--- src/rtl/com_bus_arb_pkg.sv ---
// Shared defaults and channel state type for the common-bus arbiter.
package com_bus_arb_pkg;

  localparam int unsigned NUM_REQ_DEF        = 8;
  localparam int unsigned TIMEOUT_CYCLES_DEF = 256;

  typedef enum logic {
    ARB_IDLE,
    ARB_GRANT
  } arb_state_e;

endpackage

--- src/rtl/rr_arbiter.sv ---
// N-way round-robin picker: scans ascending from the pointer, skipping masked
// requesters; the pointer moves to winner+1 only when the caller takes the winner.
module rr_arbiter
  import com_bus_arb_pkg::*;
#(
  parameter int unsigned N = NUM_REQ_DEF
) (
  input  logic         clk,
  input  logic         rst_n,
  input  logic [N-1:0] req,
  input  logic [N-1:0] mask,
  input  logic         advance,
  output logic [N-1:0] gnt_c,
  output logic         any_c
);

  localparam int unsigned PW = (N > 1) ? $clog2(N) : 1;

  logic [PW-1:0] ptr_q;
  logic [PW-1:0] ptr_d;
  logic [PW-1:0] idx_c;
  logic [N-1:0]  elig_c;

  // First eligible requester at or after the pointer, wrapping N-1 -> 0
  always_comb begin
    elig_c = req & ~mask;
    gnt_c  = '0;
    any_c  = 1'b0;
    ptr_d  = ptr_q;
    idx_c  = '0;
    for (int i = 0; i < int'(N); i++) begin
      idx_c = PW'((int'(ptr_q) + i) % int'(N));
      if (!any_c && elig_c[idx_c]) begin
        any_c        = 1'b1;
        gnt_c[idx_c] = 1'b1;
        ptr_d        = PW'((int'(idx_c) + 1) % int'(N));
      end
    end
  end

  always_ff @(posedge clk) begin
    if (!rst_n) begin
      ptr_q <= '0;
    end else if (advance) begin
      ptr_q <= ptr_d;
    end
  end

endmodule

--- src/rtl/com_bus_arbiter.sv ---
// Two-channel common-bus arbiter (proc and snoop, memory as lowest-priority snoop
// requester). Optional grant timeout with holder lockout under COM_BUS_ARB_TIMEOUT_EN.
module com_bus_arbiter
  import com_bus_arb_pkg::*;
#(
  parameter int unsigned NUM_REQ        = NUM_REQ_DEF,
  parameter int unsigned TIMEOUT_CYCLES = TIMEOUT_CYCLES_DEF
) (
  input  logic               clk,
  input  logic               rst_n,
  input  logic [NUM_REQ-1:0] Com_Bus_Req_proc,
  input  logic [NUM_REQ-1:0] Com_Bus_Req_snoop,
  input  logic               Mem_snoop_req,
  output logic [NUM_REQ-1:0] Com_Bus_Gnt_proc,
  output logic [NUM_REQ-1:0] Com_Bus_Gnt_snoop,
  output logic               Mem_snoop_gnt,
  output logic               Bus_busy,
  output logic               Arb_timeout
);

  localparam int unsigned N  = NUM_REQ;
  localparam int unsigned SW = NUM_REQ + 1;

  if (NUM_REQ < 2 || TIMEOUT_CYCLES < 1) begin : g_bad_cfg
    $error("com_bus_arbiter: NUM_REQ must be >= 2 and TIMEOUT_CYCLES >= 1");
  end

  arb_state_e    p_state_q, p_state_d;
  logic [N-1:0]  p_gnt_q, p_gnt_d;
  logic [N-1:0]  p_lock_q, p_mask_c, p_win_c;
  logic          p_any_c, p_rel_c, p_to_c, p_adv_c;

  arb_state_e    s_state_q, s_state_d;
  logic [SW-1:0] s_req_c, s_gnt_q, s_gnt_d;
  logic [SW-1:0] s_lock_q, s_mask_c, s_win_c;
  logic [N-1:0]  s_rr_win_c;
  logic          s_rr_any_c, s_rr_adv_c, s_mem_elig_c;
  logic          s_any_c, s_rel_c, s_to_c, s_adv_c;

  // Proc channel: holder is masked so a release edge hands over to someone else
  assign p_mask_c = p_lock_q | p_gnt_q;
  assign p_rel_c  = (p_state_q == ARB_GRANT) &&
                    (((p_gnt_q & Com_Bus_Req_proc) == '0) || p_to_c);

  rr_arbiter #(.N(N)) u_rr_proc (
    .clk     (clk),
    .rst_n   (rst_n),
    .req     (Com_Bus_Req_proc),
    .mask    (p_mask_c),
    .advance (p_adv_c),
    .gnt_c   (p_win_c),
    .any_c   (p_any_c)
  );

  always_comb begin
    p_state_d = p_state_q;
    p_gnt_d   = p_gnt_q;
    p_adv_c   = 1'b0;
    case (p_state_q)
      ARB_IDLE: begin
        if (p_any_c) begin
          p_state_d = ARB_GRANT;
          p_gnt_d   = p_win_c;
          p_adv_c   = 1'b1;
        end
      end
      ARB_GRANT: begin
        if (p_rel_c) begin
          if (p_any_c) begin
            p_gnt_d = p_win_c;
            p_adv_c = 1'b1;
          end else begin
            p_state_d = ARB_IDLE;
            p_gnt_d   = '0;
          end
        end
      end
      default: begin
        p_state_d = ARB_IDLE;
        p_gnt_d   = '0;
      end
    endcase
  end

  // Snoop channel: bit N of the vector is the memory requester
  assign s_req_c      = {Mem_snoop_req, Com_Bus_Req_snoop};
  assign s_mask_c     = s_lock_q | s_gnt_q;
  assign s_mem_elig_c = Mem_snoop_req & ~s_mask_c[N];
  assign s_any_c      = s_rr_any_c | s_mem_elig_c;
  assign s_win_c      = s_rr_any_c ? {1'b0, s_rr_win_c} : {s_mem_elig_c, {N{1'b0}}};
  assign s_rr_adv_c   = s_adv_c & s_rr_any_c;
  assign s_rel_c      = (s_state_q == ARB_GRANT) &&
                        (((s_gnt_q & s_req_c) == '0) || s_to_c);

  rr_arbiter #(.N(N)) u_rr_snoop (
    .clk     (clk),
    .rst_n   (rst_n),
    .req     (Com_Bus_Req_snoop),
    .mask    (s_mask_c[N-1:0]),
    .advance (s_rr_adv_c),
    .gnt_c   (s_rr_win_c),
    .any_c   (s_rr_any_c)
  );

  always_comb begin
    s_state_d = s_state_q;
    s_gnt_d   = s_gnt_q;
    s_adv_c   = 1'b0;
    case (s_state_q)
      ARB_IDLE: begin
        if (s_any_c) begin
          s_state_d = ARB_GRANT;
          s_gnt_d   = s_win_c;
          s_adv_c   = 1'b1;
        end
      end
      ARB_GRANT: begin
        if (s_rel_c) begin
          if (s_any_c) begin
            s_gnt_d = s_win_c;
            s_adv_c = 1'b1;
          end else begin
            s_state_d = ARB_IDLE;
            s_gnt_d   = '0;
          end
        end
      end
      default: begin
        s_state_d = ARB_IDLE;
        s_gnt_d   = '0;
      end
    endcase
  end

  always_ff @(posedge clk) begin
    if (!rst_n) begin
      p_state_q <= ARB_IDLE;
      p_gnt_q   <= '0;
      s_state_q <= ARB_IDLE;
      s_gnt_q   <= '0;
    end else begin
      p_state_q <= p_state_d;
      p_gnt_q   <= p_gnt_d;
      s_state_q <= s_state_d;
      s_gnt_q   <= s_gnt_d;
    end
  end

`ifdef COM_BUS_ARB_TIMEOUT_EN
  localparam int unsigned CW = $clog2(TIMEOUT_CYCLES + 1);

  // Counts visible grant cycles; restarts at 1 on every new grant
  logic [CW-1:0] p_cnt_q, s_cnt_q;

  assign p_to_c = (p_state_q == ARB_GRANT) && ((p_gnt_q & Com_Bus_Req_proc) != '0) &&
                  (p_cnt_q == CW'(TIMEOUT_CYCLES));
  assign s_to_c = (s_state_q == ARB_GRANT) && ((s_gnt_q & s_req_c) != '0) &&
                  (s_cnt_q == CW'(TIMEOUT_CYCLES));

  // Lockout bit clears on the first edge the locked requester's line is low
  always_ff @(posedge clk) begin
    if (!rst_n) begin
      p_cnt_q     <= '0;
      s_cnt_q     <= '0;
      p_lock_q    <= '0;
      s_lock_q    <= '0;
      Arb_timeout <= 1'b0;
    end else begin
      p_cnt_q     <= p_adv_c ? CW'(1) :
                     (p_state_d == ARB_GRANT) ? p_cnt_q + CW'(1) : '0;
      s_cnt_q     <= s_adv_c ? CW'(1) :
                     (s_state_d == ARB_GRANT) ? s_cnt_q + CW'(1) : '0;
      p_lock_q    <= (p_lock_q & Com_Bus_Req_proc) | (p_to_c ? p_gnt_q : '0);
      s_lock_q    <= (s_lock_q & s_req_c) | (s_to_c ? s_gnt_q : '0);
      Arb_timeout <= p_to_c | s_to_c;
    end
  end
`else
  assign p_to_c      = 1'b0;
  assign s_to_c      = 1'b0;
  assign p_lock_q    = '0;
  assign s_lock_q    = '0;
  assign Arb_timeout = 1'b0;
`endif

  assign Com_Bus_Gnt_proc  = p_gnt_q;
  assign Com_Bus_Gnt_snoop = s_gnt_q[N-1:0];
  assign Mem_snoop_gnt     = s_gnt_q[N];
  assign Bus_busy          = |p_gnt_q;

endmodule

--- config.mk ---
export PLATFORM = ihp-sg13g2
export DESIGN_NAME = com_bus_arbiter
export DESIGN_NICKNAME = d
export VERILOG_FILES = /design/src/rtl/com_bus_arb_pkg.sv /design/src/rtl/rr_arbiter.sv /design/src/rtl/com_bus_arbiter.sv
export SDC_FILE = /design/constraint.sdc
export NUM_CORES = 1
export LEC_CHECK = 0
export ABC_CLOCK_PERIOD_IN_PS = 2040
export BUFFER_PORTS_ARGS = -buffer_cell sg13g2_buf_2
export CELL_PAD_IN_SITES_DETAIL_PLACEMENT = 1
export CELL_PAD_IN_SITES_GLOBAL_PLACEMENT = 1
export CORE_ASPECT_RATIO = 0.7
export CORE_MARGIN = 30
export CORE_UTILIZATION = 31
export CTS_CLUSTER_SIZE = 8
export DETAILED_ROUTE_END_ITERATION = 8
export PLACE_DENSITY_LB_ADDON = 0.1
export SYNTH_ARGS = -nofsm -noshare
export SYNTH_HDL_FRONTEND = slang
export SYNTH_SLANG_ARGS = --single-unit
--- constraint.sdc ---
create_clock -name clk -period 2.04 [get_ports clk]
set_input_delay 0.102 -clock clk [delete_from_list [all_inputs] [get_ports clk]]
set_output_delay 0.102 -clock clk [all_outputs]
set_load 0.05 [all_outputs]
Yosys cells after proc, flatten, opt, wreduce, memory -nomap -nowiden
Index checks and enable logic that the tools add are counted.
{"block": "word_totals", "register_bits": 25, "inputBits": 19, "out_inout_bits": 19, "wordCells": 282}
{"block": "op_classes", "n_addsub": 28, "n_lt_le_gt_ge": 32, "n_eq_ne": 4, "muxes": 131, "bitwise": 26, "reduce_logical": 55}
{"op": "8-bit two-way mux", "n": 19}
{"op": "8-bit bitwise OR", "n": 14}
{"op": "3-bit by 4-bit less-than comparator with 1-bit output (second input constant)", "n": 16}
{"op": "1-bit two-way mux", "n": 54}
{"op": "3-bit by 1-bit adder with 3-bit output (second input constant)", "n": 16}
{"op": "1-bit binary-select mux with 3-bit select", "n": 16}
{"op": "1-bit demux with 3-bit select", "n": 16}
{"op": "3-bit by 1-bit >= comparator with 1-bit output (second input constant)", "n": 16}
{"op": "3-bit two-way mux", "n": 16}
{"op": "9-bit two-way mux", "n": 4}
{"op": "1-bit logical AND", "n": 32}
{"op": "3-bit adder (second input constant)", "n": 8}
{"op": "8-bit bitwise AND", "n": 3}
{"op": "9-bit one-hot mux with 2 select lines", "n": 1}
{"op": "8-bit inverter", "n": 2}
{"op": "8-bit one-hot mux with 2 select lines", "n": 1}
{"op": "8-bit nonzero test", "n": 2}
{"op": "1-bit logical NOT", "n": 14}
{"op": "3-bit by 2-bit adder with 3-bit output (second input constant)", "n": 4}
{"op": "9-bit bitwise AND", "n": 1}
{"op": "9-bit logical NOT", "n": 1}
{"op": "8-bit logical NOT", "n": 1}
{"op": "1-bit one-hot mux with 2 select lines", "n": 4}
{"op": "2-bit AND reduction", "n": 4}
{"op": "other kinds (6)", "n": 11}

Depth between registers and ports, before layout
Gate-level depths: netlist of the first run.
{"block": "depth", "ltp_word": 32, "mapped_depth": 12, "depth_no_buf": 8}

Hierarchy
Synthesis of the first run repeated with hierarchy kept, for this count alone.
{"block": "unflattened", "hier_cells": 447, "area_unflattened_um2": 6819.3}
{"mod": "rr_arbiter at u_rr_proc", "instances": 1, "cells_each": 192, "area_per_inst_um2": 2690.5, "seq_area_each_um2": 147.0}
{"mod": "rr_arbiter at u_rr_snoop", "instances": 1, "cells_each": 154, "area_per_inst_um2": 2409.4, "seq_area_each_um2": 147.0}
{"mod": "com_bus_arbiter", "instances": 1, "cells_each": 101, "area_per_inst_um2": 1719.4, "seq_area_each_um2": 930.8}

Worst setup path after synthesis of the first run
Ideal clock, no wire load.
{"block": "synth_timing", "path_type": "register to register", "start": "register p_gnt_q[0] (netlist: Com_Bus_Gnt_proc[0])", "end": "register p_gnt_q[0] (netlist: Com_Bus_Gnt_proc[0])", "setup_time_ns": 0.117, "t_arrival_ns": 1.706, "required_time_ns": 1.923, "slack_ns": 0.217, "path_stages_with_launch": 11, "path_buffers": 2, "period_less_slack_ns": 1.823, "path_cell_list": "dfrbpq_1 -> nor2b_1 -> mux4_1 -> mux2_1 -> or4_1 -> buf_4 -> nor4_2 -> or2_1 -> buf_8 -> a221oi_1 -> and2_1"}
{"block": "synth_between", "elab_chain_cells": 29, "word_cells_on_any_way": 65, "classes_between": "2 x eq/ne; 36 x mux; 10 x bitwise; 17 x reduce/logical"}
{"item": "start: declaration", "line": "com_bus_arbiter.sv:29", "text": "logic [N-1:0] p_gnt_q, p_gnt_d;"}
{"item": "start signal: assignment", "line": "com_bus_arbiter.sv:143", "text": "p_gnt_q <= p_gnt_d;"}
{"item": "8-bit inverter", "line": "rr_arbiter.sv:26", "text": "elig_c = req & ~mask;"}
{"item": "8-bit bitwise AND", "line": "rr_arbiter.sv:26"}
{"item": "1-bit binary-select mux with 3-bit select", "line": "rr_arbiter.sv:33", "text": "if (!any_c && elig_c[idx_c]) begin"}
{"item": "1-bit two-way mux (not written as such)", "line": "rr_arbiter.sv:33"}
{"item": "1-bit two-way mux", "line": "rr_arbiter.sv:33"}
{"item": "1-bit logical NOT", "line": "rr_arbiter.sv:33"}
{"item": "1-bit logical AND", "line": "rr_arbiter.sv:33"}
{"item": "1-bit two-way mux", "line": "rr_arbiter.sv:33"}
{"item": "(+13 left out)"}
{"item": "1-bit logical AND", "line": "rr_arbiter.sv:33"}
{"item": "1-bit two-way mux", "line": "rr_arbiter.sv:33"}
{"item": "1-bit logical NOT", "line": "rr_arbiter.sv:33"}
{"item": "1-bit logical AND", "line": "rr_arbiter.sv:33"}
{"item": "8-bit two-way mux or 1-bit two-way mux (tied branches)", "line": "rr_arbiter.sv:33"}
{"item": "8-bit two-way mux", "line": "com_bus_arbiter.sv:69", "text": "if (p_any_c) begin"}
{"item": "8-bit two-way mux", "line": "com_bus_arbiter.sv:68", "text": "if (p_rel_c) begin"}
{"item": "8-bit one-hot mux with 2 select lines", "line": "com_bus_arbiter.sv:59", "text": "case (p_state_q)"}
Several ways; a longest one is shown, not always the timed one. The select of a mux whose other input is x is not followed.
A chain may end at the register's enable or synchronous reset.

Worst setup path in the final report of the first run
{"block": "layout_timing", "start": "register u_rr_snoop.ptr_q[0]", "end": "register s_gnt_q[5]"}
{"block": "layout_between", "elab_chain_cells": 28, "word_cells_on_any_way": 108, "classes_between": "7 x add/sub; 16 x order compare; 1 x eq/ne; 53 x mux; 8 x bitwise; 23 x reduce/logical"}
{"item": "start: declaration", "line": "rr_arbiter.sv:19", "text": "logic [PW-1:0] ptr_q;"}
{"item": "start signal: assignment", "line": "rr_arbiter.sv:45", "text": "ptr_q <= ptr_d;"}
{"item": "parallel branches: the longest is 28 deep, another holds 3-bit by 4-bit less-than comparator with 1-bit output"}
{"item": "end signal: assignment", "line": "com_bus_arbiter.sv:145", "text": "s_gnt_q <= s_gnt_d;"}
{"item": "end: declaration", "line": "com_bus_arbiter.sv:34", "text": "logic [SW-1:0] s_req_c, s_gnt_q, s_gnt_d;"}
Several ways; the timed one is not identified. The select of a mux whose other input is x is not followed.

==> results.toml, run 1 <==
[outcome]
status = "finished clean"

[timing]
fin_skew_ns = 0.00616
rsz0062_at_grt = "no"
drv_fanout = 0
post-route-period-util_pct = 95.1
period_needed_ns = 1.94
tns_ns = 0
worst_pin_slew_ns = 0.319
clock.fmax_ghz = 0.516
worst_slack_ns = 0.101
setup_violations = 0
slew_viol_final = 0
hold_violations = 0
slew_headroom_pct = 87.3

[yosys]
synthFlopType = "dfrbpq_1"
yosysTopAreaCell = "dfrbpq_1"
ys_seq_area_share_pct = 16.9
synth_cell_types = 38
synth_area_per_cell_sq_um = 14.0
synth_area_sq_mm = 0.00724
ys_ff_latch = 25
synth.most_common_cell = "a21oi_1"
yosysTopAreaCellShare_pct = 16.9
synth_area_leaders = "dfrbpq_1 17%, mux4_1 17%, mux2_1 7.0%, a21oi_1 5.5%, o21ai_1 5.0%"
synthTopCellsByCount = "44 x a21oi_1, 40 x o21ai_1, 35 x nor2_1, 34 x nand2_1, 32 x mux4_1"
ys_warn_count = 1
syn_inst = 516

[routing]
initialDrtViolationCount = 209
wl_per_cell_microns = 36.9
wl_mm = 23.2
ant_nets = 0
drt-vias-per-instance = 6.92
via_count = 4343
drtPass1Iterations = 4
drc = 0

[floorplanning]
die-area_sq_mm = 0.0456
die_w_microns = 243
die_h_microns = 188
coreArea_sq_mm = 0.0228
start_util_pct = 31.8
boundaryPins = 38
rows = 33
taps = 0

[placement]
post-place-cells = 615
placed_cell_area_sq_mm = 0.00787
dp_hpwl_mm = 19.6
globalplace.congestion = 0.505
dp_slack_ns = 0.0228
port_buffers = 36

[grt]
busiest_layer = "Metal3"
track_usage_pct = 6.63
grt_pass1_vias = 4818
grt_pass1_wl_mm = 34.7
grt.overflow.total = 0
antenna_found_initial = 0
grt_util_metal2_pct = 11.6
use_metal4_pct = 0
grt.metal3_usage_pct = 14.6
grt_max_degree = 9

[setup_path]
cp.arrival_ns = 1.97
cp_max_fo = 8
required_ns = 2.07
worstSetupPathType = "reg2reg"
startpoint_type = "flip-flop"
endpoint_kind = "flip-flop"

[pwr]
power_density_mw_per_mm2 = 727
p_leak_nw = 888
irDropWorstVdd_mv = 6.19

[clock_network]
cts_tree = "done"
path_clk_slew_ns = 0.04
clock_sinks = 25
cts_buffers = 5
cts_buffer_depth = 2
root_buffer = "buf_8"
cts-htree-levels = 2
insertion_delay_ns = 0.15

[final_layout]
antenna_cells = 0
syn_to_final_growth_pct = 12.0
layout.nets = 646
stdcell_count = 628
stdcell_area_sq_mm = 0.00811
drive_gt1_share_pct = 14.0

[hold_path]
min_path_type = "in2reg"

[job]
cap_viol_max_count = 0
cell families after synthesis:
logic type,share of synthesized area (%)
other cells,0.200
mux,24.1
compound gates,20.2
simple gates,28.7
buf+inv,8.52
xor+xnor,1.40
flops,16.9
worst max-delay path, cell delays in order (launching register included):
cell and delay, ns:
dfrbpq_1 0.25, inv_2 0.17, mux4_1 0.29, mux2_1 0.19
or4_1 0.29, nor3_2 0.24, a21o_1 0.17, a221oi_1 0.11
a21oi_1 0.10
state kept, by name (all words and copies together) (netlist names):
register	cells
s_state_q	1
Com_Bus_Gnt_proc	8
s_gnt_q	9
p_state_q	1
u_rr_proc.ptr_q	3
u_rr_snoop.ptr_q	3
repair_timing:
action,CTS,global route
resized for setup,0,18
hold endpoints to repair,0,0
setup buffers,0,5
setup endpoints to repair,0,20
hold buffers,0,0
worst paths after layout:
kind              slack, ns          to  cells after the start           startpoint
setup / recovery       0.10  s_gnt_q[5]                      8  u_rr_snoop.ptr_q[0]
hold / removal         0.19  s_gnt_q[2]                      3                rst_n
setup reg to reg       0.10  s_gnt_q[5]                      8  u_rr_snoop.ptr_q[0]
hold reg to reg        0.35  s_gnt_q[2]                      2           s_gnt_q[2]
stage by stage:
| step | hold WS, ns | util, % | power [mW] |
|---|---|---|---|
| after floorplan | 0.317 | - | 4.32 |
| after CTS | 0.177 | 35.2 | 5.79 |
| after global placement | 0.322 | 34.6 | 5.44 |
| final | 0.187 | 35.6 | 5.90 |
| after global routing | 0.181 | 35.6 | 6.28 |
| after detailed placement | 0.334 | 34.6 | 5.42 |
metal layers:
metal	vias up	part of all wire (%)	wire [microns]
Metal1	2178	-	-
Metal2	2112	40	9250
Metal3	53	59	13700
Metal4	0	1.2	277
Metal5	-	0	0
cells in the final DEF (no fill, tap or decap), types with 5 or more instances in the layout:
master,netlist,final
nand4_1,11,11
mux2_1,28,28
inv_1,8,9
o21ai_1,40,40
nor2b_2,0,7
buf_1,25,73
nor2_1,35,35
buf_8,3,6
and2_1,19,19
nor2b_1,24,17
nand3b_1,5,5
a21oi_1,44,43
dfrbpq_1,25,24
nand2_1,34,34
nand3_1,13,13
mux4_1,32,32
a221oi_1,19,19
tiehi,1,25
nand2b_1,21,21
a22oi_1,19,19
nor4_1,10,10
a21o_1,17,16
xnor2_1,7,7
buf_2,13,53
and3_1,5,5
nor3_1,23,22
power by group:
group	total, mW	switching [mW]	internal, mW
registers	1.09	0.170	0.917
clock network	0.339	0.152	0.186
logic	4.47	2.62	1.85
total	5.90	2.94	2.95
area by class of cell:
class / instances / area (sq um)
inverter: 11 / 72.6
tie: 26 / 189
clock buffer: 5 / 118
sequential: 25 / 1230
fill: 1710 / 14600
timing repair buffer: 129 / 1060
multi-input combinational: 429 / 5430
clock inverter: 3 / 16.3
Power figures use the tool's default switching activity.
==> run 2, diff against run 1 <==
- CELL_PAD_IN_SITES_DETAIL_PLACEMENT: 1 -> 0
- SETUP_SLACK_MARGIN: default -> 0.1
- SLEW_MARGIN: default -> 40
==> results.toml, run 2 (same netlist as run 1, synthesis figures left out) <==
[setup_path]
worstSetupPathType = "reg2reg"
required_ns = 2.06
cp.arrival_ns = 1.87
startpoint_type = "flip-flop"
cp_max_fo = 6
endpoint_kind = "flip-flop"

[placement]
post-place-cells = 615
dp_hpwl_mm = 18.6
placed_cell_area_sq_mm = 0.00787
dp_slack_ns = 0.0314
globalplace.congestion = 0.505
port_buffers = 36

[routing]
wl_mm = 22.0
drtPass1Iterations = 4
dr_wl_metal3_mm = 13.0
drt-vias-per-instance = 6.77
via_count = 4328
route.metal4.wl_microns = 218
drc = 0
wl_per_cell_microns = 34.4
ant_nets = 0
metal2_length_mm = 8.74
highest_layer = "Metal5"
initialDrtViolationCount = 179

[floorplanning]
start_util_pct = 31.8
die-area_sq_mm = 0.0456
taps = 0
rows = 33
boundaryPins = 38
coreArea_sq_mm = 0.0228
die_h_microns = 188
die_w_microns = 243

[grt]
track_usage_pct = 6.32
grt_pass1_wl_mm = 33.1
antenna_found_initial = 0
grt_pass1_vias = 4722
grt.overflow.total = 0
grt_max_degree = 9

[pwr]
total_power_mw = 5.98
power_density_mw_per_mm2 = 719
irDropWorstVdd_mv = 13.2
p_leak_nw = 927

[final_layout]
mostFrequentLayoutCells = "81 x buf_1, 53 x buf_2, 43 x a21oi_1"
stdcell_count = 639
syn_to_final_growth_pct = 14.9
regMostFlops = "s_gnt_q"
mostFrequentLayoutCell = "buf_1"
drive_gt1_share_pct = 17.5
antenna_cells = 0
layout.nets = 657
utilization_pct = 36.6
stdcell_area_sq_mm = 0.00832
largest_register_ffs = 9

[timing]
hold_violations = 0
worst_slack_ns = 0.187
fin_skew_ns = 0.00497
setup_violations = 0
worst_pin_slew_ns = 0.355
tns_ns = 0
period_needed_ns = 1.85
slew_headroom_pct = 85.8
clock.fmax_ghz = 0.540
post-route-period-util_pct = 90.8
whs_ns = 0.186
drv_fanout = 0
slew_viol_final = 0
rsz0062_at_grt = "no"

[job]
cap_viol_max_count = 0

[clock_network]
cts_buffer_depth = 2
cts-htree-levels = 2
insertion_delay_ns = 0.15
clock_sinks = 25
holdBufCountCts = 0
root_buffer = "buf_8"
path_clk_slew_ns = 0.04
cts_buffers = 5
cts_tree = "done"

[outcome]
status = "finished clean"

[hold_path]
min_path_type = "in2reg"
run 2: cell count changes in the layout (fill, tap and decap cells not counted), sizes merged:
cell | before | now
buf | 134 | 145
run 2: worst max-delay path: stages, from the launching register on:
cell and delay (ns):
dfrbpq_1 0.24, nor2b_2 0.16, mux4_1 0.27, mux2_1 0.13, buf_1 0.13, nand4_1 0.15, buf_2 0.15, or2_1 0.12
a221oi_1 0.18, nor4_2 0.09, a21oi_1 0.10
run 2: layer usage:
layer / track usage [%] / vias to the layer above
Metal1: - / 2204
Metal2: 11.0 / 2069
Metal5: 0.167 / -
Metal4: 0.0374 / 4
Metal3: 13.7 / 51
run 2: final cells by class:
type,instances,area [sq um]
Tie cell,26,189
Fill cell,1552,14400
Clock buffer,5,118
Sequential cell,25,1240
Inverter,11,88.9
Clock inverter,3,16.3
Multi-Input combinational cell,429,5490
Timing Repair Buffer,140,1180
run 2: final timing paths:
kind	start	endpoint	slack (ns)	cells after the start
worst max-delay path	Com_Bus_Gnt_proc[2]	Com_Bus_Gnt_proc[3]	0.19	10
worst min-delay path	rst_n	s_gnt_q[2]	0.19	3
worst max register to register	Com_Bus_Gnt_proc[2]	Com_Bus_Gnt_proc[3]	0.19	10
worst min register to register	s_gnt_q[2]	s_gnt_q[2]	0.35	2
run 2: power breakdown:
| part | switching, mW | internal [mW] |
|---|---|---|
| sequential | 0.173 | 0.925 |
| combinational | 2.61 | 1.94 |
| clock | 0.149 | 0.186 |
run 2: repair_timing:
action                     in CTS  in global routing
hold endpoints to repair        0                  0
pin swaps                       0                  8
setup endpoints to repair      14                 23
gates resized for setup         4                 44
setup buffers                   2                 14
==> run 3, diff against run 2 <==
- CORE_UTILIZATION: 31 -> 50
==> results.toml, run 3 (same netlist as run 1, synthesis figures left out) <==
[clock_network]
holdBufCountCts = 0
cts_tree = "done"
insertion_delay_ns = 0.14
cts_buffers = 5
clock_sinks = 25
path_clk_slew_ns = 0.03
root_buffer = "buf_8"
cts-htree-levels = 2
cts_buffer_depth = 2

[final_layout]
drive_gt1_share_pct = 18.0
mostFrequentLayoutCells = "77 x buf_1, 50 x buf_2, 43 x a21oi_1"
antenna_cells = 0
utilization_pct = 58.7
syn_to_final_growth_pct = 14.4
regMostFlops = "s_gnt_q"
largest_register_ffs = 9
layout.nets = 652
mostFrequentLayoutCell = "buf_1"

[timing]
fin_skew_ns = 0.00360
worst_slack_ns = 0.147
clock.fmax_ghz = 0.528
setup_violations = 0
hold_violations = 0
period_needed_ns = 1.89
worst_pin_slew_ns = 0.317
slew_viol_final = 0
tns_ns = 0
drv_fanout = 0
rsz0062_at_grt = "yes"
post-route-period-util_pct = 92.8
slew_headroom_pct = 87.4

[placement]
dp_hpwl_mm = 17.0
port_buffers = 36
dp_slack_ns = 0.0120
globalplace.congestion = 0.569

[routing]
drt-vias-per-instance = 7.03
drtPass1Iterations = 5
ant_nets = 0
wl_mm = 20.3
initialDrtViolationCount = 387
drc = 0
via_count = 4460
wl_per_cell_microns = 32.0

[setup_path]
crit_chain = "buf_1 -> mux4_1 -> mux2_1 -> or4_1 -> buf_4 -> buf_1 -> nor4_1 -> nand3b_1 -> a22oi_1 -> a21oi_1"
slowest_stage = "mux4_1"
cp.depth = 10
reg2regPathDepth = 10
cp.arrival_ns = 1.91
startpoint_type = "flip-flop"
critPathBufInv = 3
worstSetupPathType = "reg2reg"
required_ns = 2.06
endpoint_kind = "flip-flop"
slowest_delay_ns = 0.28
cp_max_fo = 8
crit_family = "simple AND/OR/NAND/NOR gates"
cp_common_cell = "buf_1"

[job]
cap_viol_max_count = 0

[hold_path]
whs_path_depth = 3
min_path_type = "in2reg"

[pwr]
p_leak_nw = 399
power_density_mw_per_mm2 = 719
irDropWorstVdd_mv = 10.0

[floorplanning]
die_w_microns = 204
die-area_sq_mm = 0.0328
start_util_pct = 51.3
die_h_microns = 161
boundaryPins = 38
rows = 26
taps = 0
coreArea_sq_mm = 0.0141

[grt]
grt.overflow.total = 0
grt.metal3_usage_pct = 16.9
antenna_found_initial = 0
grt_util_metal2_pct = 14.9
grt_max_degree = 9
busiest_layer = "Metal3"
track_usage_pct = 8.04
grt_pass1_wl_mm = 31.0
use_metal4_pct = 0
grt_pass1_vias = 4569

[outcome]
status = "finished clean"
## run 3: cell types whose count changed in the layout (fill, tap and decap cells not counted), moves of 2 or more
| cell | delta |
|---|---|
| nand2b_1 | -5 |
| buf_4 | +3 |
| dfrbpq_2 | -2 |
| dfrbpq_1 | +2 |
| nand2b_2 | +5 |
| buf_1 | -4 |
| buf_2 | -3 |
## run 3: through the flow
step | area [sq um] | hold WS [ns] | std cells | power [mW]
after floorplan | 7420 | 0.317 | 540 | 4.32
after global placement | 7820 | 0.332 | 609 | 5.27
after detailed placement | 7820 | 0.336 | 609 | 5.28
after CTS | 7990 | 0.177 | 618 | 5.64
after global routing | 8290 | 0.198 | 634 | 6.27
final | 8290 | 0.192 | 634 | 5.96
## run 3: worst min-delay path, stage by stage
cell	delay [ns]
buf_2	0.11
o21ai_1	0.05
a21oi_1	0.03
## run 3: power by group
part	switching (mW)	total [mW]	internal, mW
combinational	2.59	4.55	1.96
sequential	0.174	1.10	0.922
clock	0.131	0.317	0.186
total	2.89	5.96	3.07
## run 3: layout make-up
class / instances / area (sq um)
clock buffer: 5 / 118
timing repair buffer: 135 / 1150
tie: 26 / 189
multi-input combinational: 429 / 5510
inverter: 11 / 72.6
sequential: 25 / 1230
clock inverter: 3 / 16.3
fill: 820 / 5820
## run 3: final timing paths
check                                         from                   to  slack [ns]
worst max-delay path            u_rr_proc.ptr_q[0]  Com_Bus_Gnt_proc[2]        0.15
worst min-delay path                         rst_n  Com_Bus_Gnt_proc[2]        0.19
worst max register to register  u_rr_proc.ptr_q[0]  Com_Bus_Gnt_proc[2]        0.15
worst min register to register          s_gnt_q[2]           s_gnt_q[2]        0.37
## run 3: repair_timing
action                                  4_1_cts  5_1_grt
pin swaps                                     2       10
endpoints found under the setup margin       12       20
setup buffers                                 1       16
gates resized for setup                       8       47
## run 3: layer usage
metal	wire length (microns)	up-vias
Metal2	8200	2101
Metal4	528	11
Metal3	11500	153
Metal1	-	2195
Metal5	56	-
